[src/rtl/i2c_pkg.sv]
// I2C byte controller shared definitions.
// Command codes and sequencer states.
package i2c_pkg;
  localparam int DATA_W = 8;
  localparam int CMD_W  = 3;

  localparam logic [2:0] CMD_NOP   = 3'd0;
  localparam logic [2:0] CMD_START = 3'd1;
  localparam logic [2:0] CMD_WRITE = 3'd2;
  localparam logic [2:0] CMD_READ  = 3'd3;
  localparam logic [2:0] CMD_STOP  = 3'd4;

  typedef enum logic [3:0] {
    ST_IDLE,
    ST_START_A,
    ST_START_B,
    ST_BIT_TX,
    ST_BIT_RX,
    ST_ACK_TX,
    ST_ACK_RX,
    ST_STOP_A,
    ST_STOP_B,
    ST_HOLD
  } state_t;
endpackage

[src/rtl/i2c_master_byte_ctrl_if.sv]
// Command, clock-generator and bus signals
// of the I2C byte controller.
interface i2c_master_byte_ctrl_if #(
  parameter int CMD_W = 3
);
  logic [7:0]       prescaler_i;
  logic             scl_i;
  logic [7:0]       counter_detect_edge_i;
  logic [CMD_W-1:0] cmd_i;
  logic             cmd_valid_i;
  logic             cmd_ready_o;
  logic [7:0]       data_i;
  logic             ack_i;
  logic             sda_i;
  logic             sda_oe_o;
  logic             scl_oe_o;
  logic [7:0]       data_o;
  logic             ack_o;
  logic             done_o;
  logic             err_o;
  logic             arb_lost_o;
  logic             busy_o;

  modport master (
    input  prescaler_i, scl_i,
    input  counter_detect_edge_i,
    input  cmd_i, cmd_valid_i,
    input  data_i, ack_i, sda_i,
    output cmd_ready_o,
    output sda_oe_o, scl_oe_o,
    output data_o, ack_o, done_o,
    output err_o, arb_lost_o, busy_o
  );

  modport slave (
    output prescaler_i, scl_i,
    output counter_detect_edge_i,
    output cmd_i, cmd_valid_i,
    output data_i, ack_i, sda_i,
    input  cmd_ready_o,
    input  sda_oe_o, scl_oe_o,
    input  data_o, ack_o, done_o,
    input  err_o, arb_lost_o, busy_o
  );
endinterface

[src/rtl/i2c_phase_decode.sv]
// SCL phase strobes derived from the clock
// generator down-counter and prescaler.
module i2c_phase_decode (
  input  logic       scl,
  input  logic [7:0] cnt,
  input  logic [7:0] presc,
  output logic       mid_high,
  output logic       mid_low,
  output logic       fall
);
  logic [8:0] hi_pt;

  assign hi_pt = {1'b0, presc}
               + {2'b00, presc[7:1]};

  assign mid_high = scl
                  & ({1'b0, cnt} == hi_pt);
  assign mid_low  = ~scl
                  & (cnt == {1'b0, presc[7:1]});
  assign fall     = scl & (cnt == presc);
endmodule

[src/rtl/i2c_master_byte_ctrl.sv]
// Byte-level I2C master sequencer: START,
// WRITE, READ and STOP over open-drain enables.
module i2c_master_byte_ctrl #(
  parameter int CMD_W  = 3,
  parameter int DATA_W = 8
) (
  input logic i2c_core_clock_i,
  input logic reset_bit_i,
  i2c_master_byte_ctrl_if.master bus
);
  import i2c_pkg::*;

  state_t           state;
  logic             bus_owned, pend, half;
  logic             hold_low, ack_l;
  logic [2:0]       idx;
  logic [DATA_W-1:0] tx, rx, rdata;
  logic             sda_oe, scl_oe, ack_q;
  logic             done, err, arb, busy;
  logic             mid_high, mid_low, fall;
  logic             ready, take, in_hold;
  logic             is_nop, is_start, is_bad;
  logic             g_wr, g_rd, g_stop;
  logic [CMD_W-1:0] cmd;

  i2c_phase_decode u_phase (
    .scl      (bus.scl_i),
    .cnt      (bus.counter_detect_edge_i),
    .presc    (bus.prescaler_i),
    .mid_high (mid_high),
    .mid_low  (mid_low),
    .fall     (fall)
  );

  assign cmd      = bus.cmd_i;
  assign in_hold  = (state == ST_HOLD);
  assign ready    = (in_hold | (state == ST_IDLE))
                  & ~done;
  assign take     = bus.cmd_valid_i & ready;
  assign is_nop   = (cmd == CMD_W'(CMD_NOP));
  assign is_start = (cmd == CMD_W'(CMD_START));
  assign g_wr     = in_hold
                  & (cmd == CMD_W'(CMD_WRITE));
  assign g_rd     = in_hold
                  & (cmd == CMD_W'(CMD_READ));
  assign g_stop   = in_hold
                  & (cmd == CMD_W'(CMD_STOP));
  assign is_bad   = ~(is_nop | is_start | g_wr
                    | g_rd | g_stop);

  assign bus.cmd_ready_o = ready;
  assign bus.sda_oe_o    = sda_oe;
  assign bus.scl_oe_o    = scl_oe;
  assign bus.data_o      = rdata;
  assign bus.ack_o       = ack_q;
  assign bus.done_o      = done;
  assign bus.err_o       = err;
  assign bus.arb_lost_o  = arb;
  assign bus.busy_o      = busy;

  always_ff @(posedge i2c_core_clock_i) begin
    if (reset_bit_i) begin
      state     <= ST_IDLE;
      bus_owned <= 1'b0;
      pend      <= 1'b0;
      half      <= 1'b0;
      hold_low  <= 1'b0;
      ack_l     <= 1'b0;
      idx       <= 3'd0;
      tx        <= '0;
      rx        <= '0;
      rdata     <= '0;
      sda_oe    <= 1'b0;
      scl_oe    <= 1'b0;
      ack_q     <= 1'b1;
      done      <= 1'b0;
      err       <= 1'b0;
      arb       <= 1'b0;
      busy      <= 1'b0;
    end else begin
      done   <= 1'b0;
      err    <= 1'b0;
      arb    <= 1'b0;
      scl_oe <= bus_owned
              & (~bus.scl_i | hold_low);
      if (done) busy <= 1'b0;
      if (take) begin
        hold_low <= 1'b0;
        half     <= 1'b0;
        pend     <= 1'b0;
        idx      <= 3'd7;
        unique case (1'b1)
          is_nop: ;
          is_start: begin
            busy  <= 1'b1;
            state <= in_hold ? ST_START_A
                             : ST_START_B;
          end
          g_wr: begin
            busy  <= 1'b1;
            tx    <= bus.data_i;
            state <= ST_BIT_TX;
          end
          g_rd: begin
            busy  <= 1'b1;
            ack_l <= bus.ack_i;
            state <= ST_BIT_RX;
          end
          g_stop: begin
            busy  <= 1'b1;
            state <= ST_STOP_A;
          end
          is_bad: begin
            busy <= 1'b1;
            done <= 1'b1;
            err  <= 1'b1;
          end
        endcase
      end else begin
        unique case (state)
          ST_START_A:
            if (mid_low) begin
              sda_oe <= 1'b0;
              state  <= ST_START_B;
            end
          ST_START_B:
            if (pend) begin
              pend  <= 1'b0;
              done  <= 1'b1;
              state <= ST_HOLD;
            end else if (mid_high) begin
              sda_oe    <= 1'b1;
              bus_owned <= 1'b1;
              pend      <= 1'b1;
            end
          ST_BIT_TX:
            if (mid_low) begin
              sda_oe <= ~tx[idx];
              half   <= 1'b1;
            end else if (mid_high && half) begin
              half <= 1'b0;
              // a released SDA seen low means another master won
              if (!sda_oe && !bus.sda_i) begin
                sda_oe    <= 1'b0;
                bus_owned <= 1'b0;
                state     <= ST_IDLE;
                done      <= 1'b1;
                arb       <= 1'b1;
              end else if (idx == 3'd0) begin
                state <= ST_ACK_RX;
              end else begin
                idx <= idx - 3'd1;
              end
            end
          ST_ACK_RX:
            if (pend) begin
              pend  <= 1'b0;
              done  <= 1'b1;
              state <= ST_HOLD;
            end else if (mid_low) begin
              sda_oe <= 1'b0;
              half   <= 1'b1;
            end else if (mid_high && half) begin
              half  <= 1'b0;
              ack_q <= bus.sda_i;
              pend  <= 1'b1;
            end
          ST_BIT_RX:
            if (mid_low) begin
              sda_oe <= 1'b0;
              half   <= 1'b1;
            end else if (mid_high && half) begin
              half <= 1'b0;
              rx   <= {rx[DATA_W-2:0], bus.sda_i};
              if (idx == 3'd0) state <= ST_ACK_TX;
              else idx <= idx - 3'd1;
            end
          ST_ACK_TX:
            if (pend) begin
              pend  <= 1'b0;
              done  <= 1'b1;
              rdata <= rx;
              state <= ST_HOLD;
            end else if (mid_low) begin
              sda_oe <= ~ack_l;
              half   <= 1'b1;
            end else if (mid_high && half) begin
              half <= 1'b0;
              pend <= 1'b1;
            end
          ST_STOP_A:
            if (mid_low) begin
              sda_oe <= 1'b1;
              state  <= ST_STOP_B;
            end
          ST_STOP_B:
            if (pend) begin
              pend  <= 1'b0;
              done  <= 1'b1;
              state <= ST_IDLE;
            end else if (mid_high) begin
              sda_oe    <= 1'b0;
              bus_owned <= 1'b0;
              pend      <= 1'b1;
            end
          ST_HOLD:
            if (fall) hold_low <= 1'b1;
          default: ;
        endcase
      end
    end
  end
endmodule

[src/flat_wrapper.sv]
// flat-port wrapper written by rule: the top's interface ports become plain ports
module i2c_master_byte_ctrl_flat import i2c_pkg::*;
#(
  parameter int CMD_W  = 3,
  parameter int DATA_W = 8
)
  (i2c_core_clock_i, reset_bit_i, bus_prescaler_i, bus_scl_i, bus_counter_detect_edge_i, bus_cmd_i, bus_cmd_valid_i, bus_data_i, bus_ack_i, bus_sda_i, bus_cmd_ready_o, bus_sda_oe_o, bus_scl_oe_o, bus_data_o, bus_ack_o, bus_done_o, bus_err_o, bus_arb_lost_o, bus_busy_o);
  i2c_master_byte_ctrl_if #(.CMD_W(CMD_W)) bus_i ();
  input logic i2c_core_clock_i;
  input logic reset_bit_i;
  input wire logic [$bits(bus_i.prescaler_i)-1:0] bus_prescaler_i;
  input wire logic [$bits(bus_i.scl_i)-1:0] bus_scl_i;
  input wire logic [$bits(bus_i.counter_detect_edge_i)-1:0] bus_counter_detect_edge_i;
  input wire logic [$bits(bus_i.cmd_i)-1:0] bus_cmd_i;
  input wire logic [$bits(bus_i.cmd_valid_i)-1:0] bus_cmd_valid_i;
  input wire logic [$bits(bus_i.data_i)-1:0] bus_data_i;
  input wire logic [$bits(bus_i.ack_i)-1:0] bus_ack_i;
  input wire logic [$bits(bus_i.sda_i)-1:0] bus_sda_i;
  output wire logic [$bits(bus_i.cmd_ready_o)-1:0] bus_cmd_ready_o;
  output wire logic [$bits(bus_i.sda_oe_o)-1:0] bus_sda_oe_o;
  output wire logic [$bits(bus_i.scl_oe_o)-1:0] bus_scl_oe_o;
  output wire logic [$bits(bus_i.data_o)-1:0] bus_data_o;
  output wire logic [$bits(bus_i.ack_o)-1:0] bus_ack_o;
  output wire logic [$bits(bus_i.done_o)-1:0] bus_done_o;
  output wire logic [$bits(bus_i.err_o)-1:0] bus_err_o;
  output wire logic [$bits(bus_i.arb_lost_o)-1:0] bus_arb_lost_o;
  output wire logic [$bits(bus_i.busy_o)-1:0] bus_busy_o;
  assign bus_i.prescaler_i = bus_prescaler_i;
  assign bus_i.scl_i = bus_scl_i;
  assign bus_i.counter_detect_edge_i = bus_counter_detect_edge_i;
  assign bus_i.cmd_i = bus_cmd_i;
  assign bus_i.cmd_valid_i = bus_cmd_valid_i;
  assign bus_i.data_i = bus_data_i;
  assign bus_i.ack_i = bus_ack_i;
  assign bus_i.sda_i = bus_sda_i;
  assign bus_cmd_ready_o = bus_i.cmd_ready_o;
  assign bus_sda_oe_o = bus_i.sda_oe_o;
  assign bus_scl_oe_o = bus_i.scl_oe_o;
  assign bus_data_o = bus_i.data_o;
  assign bus_ack_o = bus_i.ack_o;
  assign bus_done_o = bus_i.done_o;
  assign bus_err_o = bus_i.err_o;
  assign bus_arb_lost_o = bus_i.arb_lost_o;
  assign bus_busy_o = bus_i.busy_o;
  i2c_master_byte_ctrl #(.CMD_W(CMD_W), .DATA_W(DATA_W)) u_core (.i2c_core_clock_i(i2c_core_clock_i), .reset_bit_i(reset_bit_i), .bus(bus_i));
endmodule
[config.mk]
export PLATFORM = asap7
export DESIGN_NAME = i2c_master_byte_ctrl_flat
export DESIGN_NICKNAME = d
export VERILOG_FILES = /design/src/rtl/i2c_pkg.sv /design/src/rtl/i2c_master_byte_ctrl_if.sv /design/src/rtl/i2c_phase_decode.sv /design/src/rtl/i2c_master_byte_ctrl.sv /design/src/flat_wrapper.sv
export SDC_FILE = /design/constraint.sdc
export NUM_CORES = 1
export LEC_CHECK = 0
export BUFFER_PORTS_ARGS = -buffer_cell BUFx2_ASAP7_75t_R
export CELL_PAD_IN_SITES_DETAIL_PLACEMENT = 1
export CELL_PAD_IN_SITES_GLOBAL_PLACEMENT = 2
export CORE_MARGIN = 1
export CORE_UTILIZATION = 30
export CORNER = BC
export CTS_CLUSTER_DIAMETER = 25
export DETAILED_ROUTE_END_ITERATION = 12
export PLACE_DENSITY_LB_ADDON = 0.1
export SETUP_SLACK_MARGIN = 40.0
export SLEW_MARGIN = 20
export SYNTH_ARGS = -nofsm -noshare
export SYNTH_HDL_FRONTEND = slang
export SYNTH_SLANG_ARGS = --single-unit
[constraint.sdc]
# times in ps, capacitances in fF
create_clock -name i2c_core_clock_i -period 690 [get_ports i2c_core_clock_i]
set_input_delay 172.5 -clock i2c_core_clock_i [delete_from_list [all_inputs] [get_ports i2c_core_clock_i]]
set_output_delay 172.5 -clock i2c_core_clock_i [all_outputs]
set_load 3 [all_outputs]
# Word level (Yosys, flattened, before mapping)
# Cells that the tools add are included.
# Widths: inputs -> output; s select.
# word_totals
regBits	43
input_bits	33
output_inout_bits	16
wordCells	196
# classes
n_addsub	2
n_lt_le_gt_ge	1
eq_ne	43
n_mux	74
bitwise_logic	26
reduce_logical	33
# ops
operator	count
$mux 4	17
$mux 1	41
$ne 3x1->1 const B	9
$pmux 4 s6	1
$mux 3	7
$eq 4x3->1 const B	4
$ne 2x2->1 const B	7
$reduce_bool 7->1	2
$reduce_and 13->1	1
$ne 2x1->1 const B	6
$reduce_and 12->1	1
$reduce_or 2->1	6
$not 1->1	11
$reduce_and 5->1	2
$add 8x7->9	1
$and 1x1->1	9
$eq 8x9->1	1
$reduce_and 9->1	1
$eq 4x2->1 const B	2
$eq 4x4->1 const B	2
$eq 8x7->1	1
$eq 8x8->1	1
$reduce_and 4->1	2
$pmux 1 s7	1
27 further kinds	43

# Logic depth before layout (Yosys ltp)
# Gate-level depths: netlist of the first run.
# depth
word_depth	12
ltp_mapped	12
mapped_depth_nobuf	8

# Modules after synthesis
# Synthesis of the first run repeated with hierarchy kept, for this count alone.
# hier_totals
cells_unflattened	369
area_unflattened_um2	44.863
# by_module_without_submodules
module	n_inst	cells_each	area_each_um2	seq_area_each_um2
i2c_master_byte_ctrl	1	295	35.954	12.539
i2c_phase_decode	1	74	8.908	0.000

# Least setup slack after synthesis of the first run
# Ideal clock, no wire load.
# synth_path
kind	input to register
startpoint	input bus_prescaler_i[0]
endpoint	register u_core.state[2]
setup_time_ps	14.3
t_arrival_ps	387.5
required_ps	675.7
path_slack_ps	288.2
cell_stages	11
path_buffers	3
cell_sequence	BUFx3 AND4x1 OR3x1 OA21x2 OR5x1 OR4x1 BUFx6f AO22x2 BUFx6f OR4x1 AOI21x1
# synth_via
elab_chain_len	6
word_cells_on_any_way	7
cone_classes	add/sub: 1; eq/ne: 3; bitwise: 1; reduce/logical: 2
# synth_lines
element	line_no	rtl
start: declaration	flat_wrapper.sv:11	input wire logic [$bits(bus_i.prescaler_i)-1:0] bus_prescaler_i;
$add 8x7->9 (*)	i2c_phase_decode.sv:14	+ {2'b00, presc[7:1]};
$eq 8x9->1 (*)	i2c_phase_decode.sv:17	& ({1'b0, cnt} == hi_pt);
$and 1x1->1 (*)	i2c_phase_decode.sv:17	
$logic_and 1x1->1 (*)	i2c_master_byte_ctrl.sv:140, i2c_master_byte_ctrl.sv:172	
$ne 3x1->1 (no line)	--	
$reduce_and 13->1 (no line) (*)	--	
end signal: assignment	i2c_master_byte_ctrl.sv:96	state <= in_hold ? ST_START_A
end: declaration	i2c_master_byte_ctrl.sv:13	state_t state;
# Every way passes the cells marked *; elsewhere a longest branch is shown, timed or not.
# A chain may end at the register's enable or synchronous reset.

# Worst setup path after layout of the first run
# layout_path
startpoint	input bus_prescaler_i[4]
endpoint	register u_core.state[2]
# layout_via
elab_chain_len	6
word_cells_on_any_way	13
cone_classes	add/sub: 1; eq/ne: 8; bitwise: 2; reduce/logical: 2
# layout_lines
element	line_no
$add 8x7->9	i2c_phase_decode.sv:14
$eq 8x9->1	i2c_phase_decode.sv:17
$and 1x1->1	i2c_phase_decode.sv:17
$logic_and 1x1->1	i2c_master_byte_ctrl.sv:140, i2c_master_byte_ctrl.sv:172
$ne 3x1->1 (no line)	--
$reduce_and 13->1 (no line) (*)	--
# Marks and branches as above.

==> results of run 1 <==
-- sequential cells by signal, indices dropped and copies added, names as in the netlist, 3 cells and up --
name / flops
u_core.bus.data_o: 8
u_core.rx: 8
u_core.tx: 8
u_core.state: 4
u_core.idx: 3
-- layout by cell type, fill, tap and decap left out, types with 6 or more instances in the layout --
cell	netlist	final
BUFx2	18	49
INVx1	47	47
NAND2x1	47	47
DFFHQNx1	43	43
OA211x2	36	36
AND2x2	21	21
AO21x1	18	18
OA21x2	17	17
AND3x1	14	14
OR3x1	13	13
AND4x1	12	12
OR4x1	12	12
XNOR2x2	10	10
XOR2x2	10	10
OR2x2	10	10
AOI21x1	9	9
AOI211x1	7	7
OAI21x1	7	7
OR5x1	7	7
NOR2x1	6	6
-- kinds of logic (layout without fill, tap and decap cells) --
kind of cell	after synthesis	after routing	synth area share
AND/OR/NAND/NOR	150	150	0.293
AO/OA/AOI/OAI	109	109	0.268
buffers and inverters	77	104	0.102
flip-flops	43	43	0.260
XOR/XNOR	23	23	0.0773
-- path summary, 6_finish.rpt --
path                                            end  cells past startpoint
worst max-delay path                u_core.state[2]                      9
worst min-delay path            u_core.bus.scl_oe_o                      1
worst max register to register      u_core.state[2]                      8
worst min register to register  u_core.bus.scl_oe_o                      1
-- per-layer routing --
layer  vias to the layer above  share of wire  GRT usage
M5                           0          0.029     0.0163
M1                        1457              -          -
M7                           -              0          0
M4                          31          0.050     0.0203
M6                           0              0          0
M2                        1996           0.48      0.159
M3                         131           0.44      0.115
-- critical path, cell delays in order --
cell     delay (ps)
BUFx2            29
AND2x4           24
OR3x1            21
OA21x2           18
OR5x1            30
OR4x1            46
AO22x2           37
OR4x1            30
AOI21x1          10
-- where the power goes --
| part | total [mW] | internal (mW) | switching (mW) |
|---|---|---|---|
| Clock | 0.0545 | 0.0209 | 0.0336 |
| Sequential | 0.131 | 0.112 | 0.0191 |
| Combinational | 0.193 | 0.0942 | 0.0988 |
| Total | 0.379 | 0.227 | 0.152 |
-- through the flow --
stage          hold slack [ps]  utilization  worst slack (ps)  cells
2_1_floorplan             33.2            -               288    402
3_3_place_gp              35.9        0.329               258    513
3_5_place_dp              37.2        0.329               254    513
4_1_cts                   37.4        0.334               303    521
5_1_grt                   38.7        0.334               296    521
6_report                  36.1        0.334               300    521
-- cell type report --
cell class	count	area (µm²)	share of cell area
Multi-Input combinational cell	282	30.8	0.588
Timing Repair Buffer	48	3.50	0.0668
Inverter	48	2.11	0.0404
Clock inverter	2	0.146	0.00278
Clock buffer	6	0.583	0.0111
Sequential cell	43	12.5	0.239
Tap cell	92	2.68	0.0512
==> key figures, run 1 <==
Status
  • Outcome: finished clean

Route
  • Starting DRT DRC Count: 75
  • Post-DRT Antenna Nets: 0
  • Initial DRT Pass Iterations: 3
  • Drc violations: 0
  • Wire per inst: 2.13 µm
  • Final WL: ~1100 µm
  • Via count: 3,615
  • DR WL M3: 484 µm
  • Via/cell ratio: 6.94
  • M2 WL: 536 µm
  • M4 routed WL: 55 µm

Clock network
  • CTS H-Tree Depth: 2
  • Clk root buf: BUFx4
  • Skew-Pair Late Insertion Delay: 44 ps
  • Setup bufs post-CTS: 0
  • Clock transition at the registers of the reported paths: 19 ps
  • CTS tree: done
  • Clock Path Buffers: 2
  • CTS Sinks: 43
  • Resized Gates After CTS: 0
  • TritonCTS Buffers: 5
  • Cts hold-fix bufs: 0

Layout
  • Synthesis-to-layout area growth: 8.45%
  • Antenna diode count: 0
  • Share of cells above drive strength 1: 0.394
  • Filler cells: 973
  • Nets: 461
  • Design area: 52.4 µm²

Power
  • Design Power: 379 µW
  • Lkg Pwr: 34.3 nW
  • VDD IR max: 1.47 mV
  • Cell area power density: around 7200 mW/mm²

Placed design
  • Dpl hpwl: 850 µm
  • DP Area: 51.6 µm²
  • GPL Wtd Cong: approximately 0.55
  • PortBufs: 48

Setup path
  • Critical Path AT: 423 ps
  • FF-to-FF Start: u_core.state[0]
  • CP required: just over 700 ps
  • Flop-to-flop setup slack: 375 ps
  • Setup crit end kind: flop
  • Critical path type: in -> reg
  • Worst-path maximum fanout: 15
  • Startpoint Class: input port
  • Crit path launch: bus_prescaler_i[4]

Flow run
  • Max-Cap Viols: 0

STA
  • Slew @ Worst Pin: 150 ps
  • Setup TNS: 0 ps
  • Crit path time final: 390 ps
  • RSZ-0062 raised after global routing: no
  • Slew Limit Headroom: 0.530
  • Fmax: 2.56 GHz
  • Skew final: between 2 and 2.5 ps
  • Fin. Hold Viols: 0
  • Final count of pins violating max slew: 0
  • Final Cycle Share: 0.566
  • Final setup violating endpoints: 0

Floorplan
  • Die ar.: 216 µm²
  • Site row count: 46
  • Initial Utilization: 0.308
  • Die height: 14.7 µm
  • Core area: 157 µm²
  • Die X: 14.7 µm
  • I/O pin cnt: 49

Global route
  • Grt ovf: 0
  • Total GRT Usage: 0.0635
  • Vias in the first global route: 3,445
  • Largest net degree at the start of global routing: 35
  • First-pass GRT wire length: 1740 µm

Yosys
  • Ys flop type: DFFHQNx1
  • Synth top area share: 0.260
  • Yosys top cell by area: DFFHQNx1
  • Syn Inst Count: 402
  • Cell Area, Synth: 48.3 µm²
  • Dominant cells by area after synthesis: DFFHQNx1 26%, OA211x2 8.7%, NAND2x1 8.5%
  • Seq/Total Area, Yosys: 0.260
  • Mapped Nets: 435
  • Post-Syn Area per Cell: 0.120 µm²
  • Synth top cells by count: 47 x INVx1, 47 x NAND2x1, 43 x DFFHQNx1
  • Share of flip-flops with an asynchronous set or reset: 0
  • Synth warn: 1
  • Yosys cell types: 38
  • #FFs+latches synth: between 40 and 50

Min path
  • Hold Startpoint: u_core.bus_owned
  • Hold Path Class: reg -> reg
(Power assumes the default switching activity.)
==> inputs of run 2 (changes only) <==
- clock period: 690 -> 330 ps (I/O delays scaled with it)
==> key figures, run 2 (synthesized netlist as in run 1, its figures left out) <==
Layout
  • Share of cells above drive strength 1: 0.431
  • Design area: approximately 55 µm²
  • Antenna diode count: 0
  • Synthesis-to-layout area growth: 13.7%
  • Most frequent cells in the layout: 48 x BUFx2, 47 x NAND2x1, 46 x INVx1, 43 x DFFHQNx1, 36 x OA211x2
  • Final cell count without fillers: 547
  • Nets: between 400 and 500
  • Most common cell after layout, fill and taps aside: BUFx2

Setup path
  • Setup crit end kind: flop
  • CP required: 363 ps
  • Critical Path AT: 310 ps
  • Worst-path maximum fanout: 10
  • Buf+Inv Stages, Crit Path: 2
  • Crit-path cells: BUFx2, AND2x4, OA21x2, OR4x1, OR3x1, OR4x1, BUFx3, AO22x2, OR4x1, AOI21x1
  • CP most frequent cell: OR4x1
  • Critical path type: in -> reg
  • Slowest cell on crit path: OR4x1
  • Max incr delay on CP: about 31 ps
  • Startpoint Class: input port
  • Critical path's top delay family: simple AND/OR/NAND/NOR gates

STA
  • RSZ-0062 raised after global routing: no
  • Final Cycle Share: 0.837
  • Slew @ Worst Pin: 99.5 ps
  • Fin. Hold Viols: 0
  • Final count of pins violating max slew: 0
  • Slew Limit Headroom: 0.689
  • Post-route setup slack: ~54 ps
  • Setup TNS: 0 ps
  • Fmax: between 3 and 4 GHz
  • Final setup violating endpoints: 0
  • Skew final: 2.83 ps
  • Crit path time final: around 280 ps

Placed design
  • GPL Wtd Cong: 0.542
  • Placed Cells: 539
  • PortBufs: 48
  • Dpl hpwl: between 800 and 900 µm
  • Worst slack, placed: 3.84 ps
  • DP Area: around 54 µm²

Route
  • Initial DRT Pass Iterations: 4
  • Wire per inst: between 2 and 2.5 µm
  • Starting DRT DRC Count: slightly above 90
  • Final WL: 1100 µm
  • Via/cell ratio: 6.67
  • Drc violations: 0
  • Post-DRT Antenna Nets: 0
  • Via count: 3,650

Clock network
  • Resized Gates After CTS: 0
  • Clk root buf: BUFx4
  • CTS tree: done
  • CTS Sinks: 43
  • TritonCTS Buffers: 5
  • Clock transition at the registers of the reported paths: 19 ps
  • CTS H-Tree Depth: 2
  • Setup bufs post-CTS: 0
  • Cts hold-fix bufs: 0
  • Clock Path Buffers: 2
  • Skew-Pair Late Insertion Delay: approximately 44 ps

Global route
  • Grt ovf: 0
  • First-pass GRT wire length: 1760 µm
  • Vias in the first global route: roughly 3,600
  • Largest net degree at the start of global routing: 26
  • Total GRT Usage: 0.0644

Status
  • Outcome: finished clean

Power
  • Lkg Pwr: approximately 37 nW
  • Cell area power density: 15,200 mW/mm²
  • VDD IR max: 2.95 mV

Floorplan
  • Core area: 157 µm²
  • Die ar.: 216 µm²
  • Die X: 14.7 µm
  • Die height: 14.7 µm
  • Site row count: 46
  • I/O pin cnt: 49
  • Initial Utilization: 0.308

Flow run
  • Max-Cap Viols: 0

Min path
  • Hold Path Class: reg -> reg
[run 2: cell count changes in the layout (fill, tap and decap cells not counted), sizes merged]
cell  change
BUF      +27
INV       -1
[run 2: cell type report]
| type | count | area, µm² |
|---|---|---|
| Clock buffer | 7 | 0.860 |
| Clock inverter | 1 | 0.0729 |
| Fill cell | 956 | 102 |
| Inverter | 48 | 2.13 |
| Multi-Input combinational cell | 282 | 30.8 |
| Sequential cell | 43 | 12.5 |
| Tap cell | 92 | 2.68 |
| Timing Repair Buffer | 74 | 5.83 |
[run 2: power breakdown]
group	internal [mW]	switching [mW]
Sequential	0.235	0.0314
Clock	0.0657	0.0691
Combinational	0.212	0.219
[run 2: final timing paths]
| kind | slack [ps] | start | cells after the start | endpoint |
|---|---|---|---|---|
| max | 54 | bus_prescaler_i[4] | 10 | u_core.state[2] |
| min | 35 | u_core.bus_owned | 1 | u_core.bus.scl_oe_o |
| max reg2reg | 65 | u_core.state[2] | 7 | u_core.state[2] |
| min reg2reg | 35 | u_core.bus_owned | 1 | u_core.bus.scl_oe_o |
[run 2: through the flow]
| stage | hold slack [ps] | total power [mW] | utilization |
|---|---|---|---|
| after floorplan | 33.2 | 0.654 | - |
| final | 34.9 | 0.833 | 0.350 |
| after detailed placement | 35.1 | 0.708 | 0.344 |
| after global routing | 38.4 | 0.865 | 0.350 |
| after CTS | 35.5 | 0.839 | 0.350 |
| after global placement | 35.1 | 0.708 | 0.344 |
[run 2: metal layers]
metal / wire [µm] / global-route usage
M7: 0 / 0
M6: 0 / 0
M5: 36 / 0.0192
M4: 59 / 0.0179
M3: 487 / 0.117
M2: 512 / 0.160
==> inputs of run 3 (changes only) <==
- clock period: 330 -> 260 ps (I/O delays scaled with it)
==> key figures, run 3 (synthesized netlist as in run 1, its figures left out) <==
Route
  • Via count: about 4,000
  • Initial DRT Pass Iterations: 2
  • Drc violations: 0
  • Via/cell ratio: 6.59
  • Final WL: approximately 1200 µm
  • Starting DRT DRC Count: 94
  • Post-DRT Antenna Nets: 0
  • Wire per inst: 1.99 µm

Clock network
  • Clk root buf: BUFx4
  • TritonCTS Buffers: 5
  • Skew-Pair Late Insertion Delay: about 44 ps
  • CTS Sinks: 43
  • Clock Path Buffers: 2
  • CTS tree: done
  • CTS H-Tree Depth: 2
  • Clock transition at the registers of the reported paths: 18 ps
  • Cts hold-fix bufs: 0

Layout
  • Share of cells above drive strength 1: 0.514
  • Antenna diode count: 0
  • Filler cells: ~1,000
  • Nets: approximately 540
  • Register Area: about 13 µm²
  • Synthesis-to-layout area growth: 27.1%
  • Design area: 61.4 µm²
  • Area occupied by multi-input gates: 31.4 µm²
  • Most frequent cells in the layout: 69 x BUFx3, 45 x NAND2x1, 43 x INVx1, 39 x DFFHQNx1, 38 x BUFx2
  • Most common cell after layout, fill and taps aside: BUFx3

Floorplan
  • Core area: ~160 µm²
  • Die height: 14.7 µm
  • Die ar.: 216 µm²
  • I/O pin cnt: 49
  • Die X: 14.7 µm
  • Site row count: 46
  • Initial Utilization: 0.308

STA
  • Fin. Hold Viols: 0
  • Final count of pins violating max slew: 0
  • Skew final: 3.05 ps
  • Fmax: 4.16 GHz
  • Slew Limit Headroom: 0.834
  • Final Cycle Share: 0.924
  • Slew @ Worst Pin: 53.0 ps
  • Final setup violating endpoints: 0
  • Post-route setup slack: slightly below 20 ps
  • RSZ-0062 raised after global routing: yes
  • Crit path time final: 240 ps

Global route
  • First-pass GRT wire length: 1850 µm
  • Total GRT Usage: 0.0676
  • Grt ovf: 0
  • Vias in the first global route: ~3,700
  • Largest net degree at the start of global routing: 19

Setup path
  • Startpoint Class: input port
  • FF-to-FF Start: u_core.state[0]
  • CP required: 302 ps
  • Critical path type: in -> reg
  • Critical Path AT: 282 ps
  • Setup crit end kind: flop
  • Worst-path maximum fanout: 8
  • Crit path launch: bus_prescaler_i[3]

Placed design
  • GPL Wtd Cong: 0.560
  • Worst slack, placed: -49.4 ps
  • PortBufs: 48
  • DP Area: 56.9 µm²
  • Dpl hpwl: 923 µm

Min path
  • Hold Startpoint: u_core.bus_owned
  • Hold Path Class: reg -> reg

Power
  • Sw frac: 0.376
  • NetSw: 444 µW
  • Lkg Pwr: 44.7 nW
  • Power share of the clock group: 0.122
  • Internal power: 737 µW
  • VDD IR max: 4.95 mV
  • Part of the power in registers: 0.283
  • Cell area power density: 19,200 mW/mm²
  • Logic pwr share: 0.595

Flow run
  • Max-Cap Viols: 0

Status
  • Outcome: finished clean
-- run 3: cell types whose count changed in the layout (fill, tap and decap cells not counted), moves of 2 or more --
| cell | change |
|---|---|
| INVx3 | +3 |
| NAND2x2 | +2 |
| BUFx4f | +3 |
| BUFx6f | +9 |
| BUFx2 | -10 |
| BUFx3 | +44 |
| DFFHQNx1 | -4 |
| NAND2x1 | -2 |
| AND3x1 | -2 |
| DFFHQNx2 | +4 |
| AND3x4 | +2 |
| INVx1 | -3 |
| BUFx12f | +4 |
-- run 3: power groups by stage --
stage / Clock, mW / Sequential (mW) / Combinational [mW]
after floorplan: 0 / 0.332 / 0.508
after global placement: 0 / 0.344 / 0.583
after detailed placement: 0 / 0.344 / 0.584
after CTS: 0.148 / 0.334 / 0.664
after global routing: 0.155 / 0.337 / 0.734
final: 0.144 / 0.335 / 0.703
-- run 3: per-layer routing --
layer / vias to the layer above / track usage / routed length [µm]
M1: 1610 / - / -
M2: 2163 / 0.171 / 559
M3: 139 / 0.122 / 529
M4: 31 / 0.0214 / 74
M5: 0 / 0.0145 / 30
M6: 0 / 0 / 0
M7: - / 0 / 0
-- run 3: repair_timing --
action / CTS / global route
setup buffers: 9 / 7
gates resized for setup: 47 / 7
endpoints found under the hold margin: 0 / 0
setup endpoints to repair: 30 / 27
cloned: 1 / 2
pin swaps: 36 / 9
-- run 3: path summary, 6_finish.rpt --
| path | end | slack (ps) | cells after the start |
|---|---|---|---|
| min reg2reg | u_core.bus.scl_oe_o | 35 | 1 |
| max reg2reg | u_core.state[0] | 23 | 9 |
| min | u_core.bus.scl_oe_o | 35 | 1 |
| max | u_core.bus.ack_o | 20 | 10 |
-- run 3: final cells by class --
type	instances	share of cell area
clock buffers	6	0.00950
clock inverters	2	0.00238
inverters	48	0.0359
multi-input cells	282	0.511
flip-flops and latches	43	0.205
well taps	92	0.0437
repair buffers	125	0.192
-- run 3: metrics by stage --
step,hold WS [ps],cells,total power [mW],util,TNS [ps]
after floorplan,33.2,402,0.840,-,-288
after CTS,35.4,589,1.15,0.384,0
final,34.6,598,1.18,0.391,0
after global placement,34.7,571,0.927,0.363,-767
after detailed placement,34.9,571,0.927,0.363,-801
after global routing,35.8,598,1.23,0.391,0
-- run 3: worst max-delay path, cell delays in order --
cell     delay (ps)
BUFx12f          11
AND3x4           20
OR3x1            23
OA21x2           17
OR5x1            28
OR4x1            32
BUFx6f           18
OR5x1            34
OR2x2            19
AO21x1           14
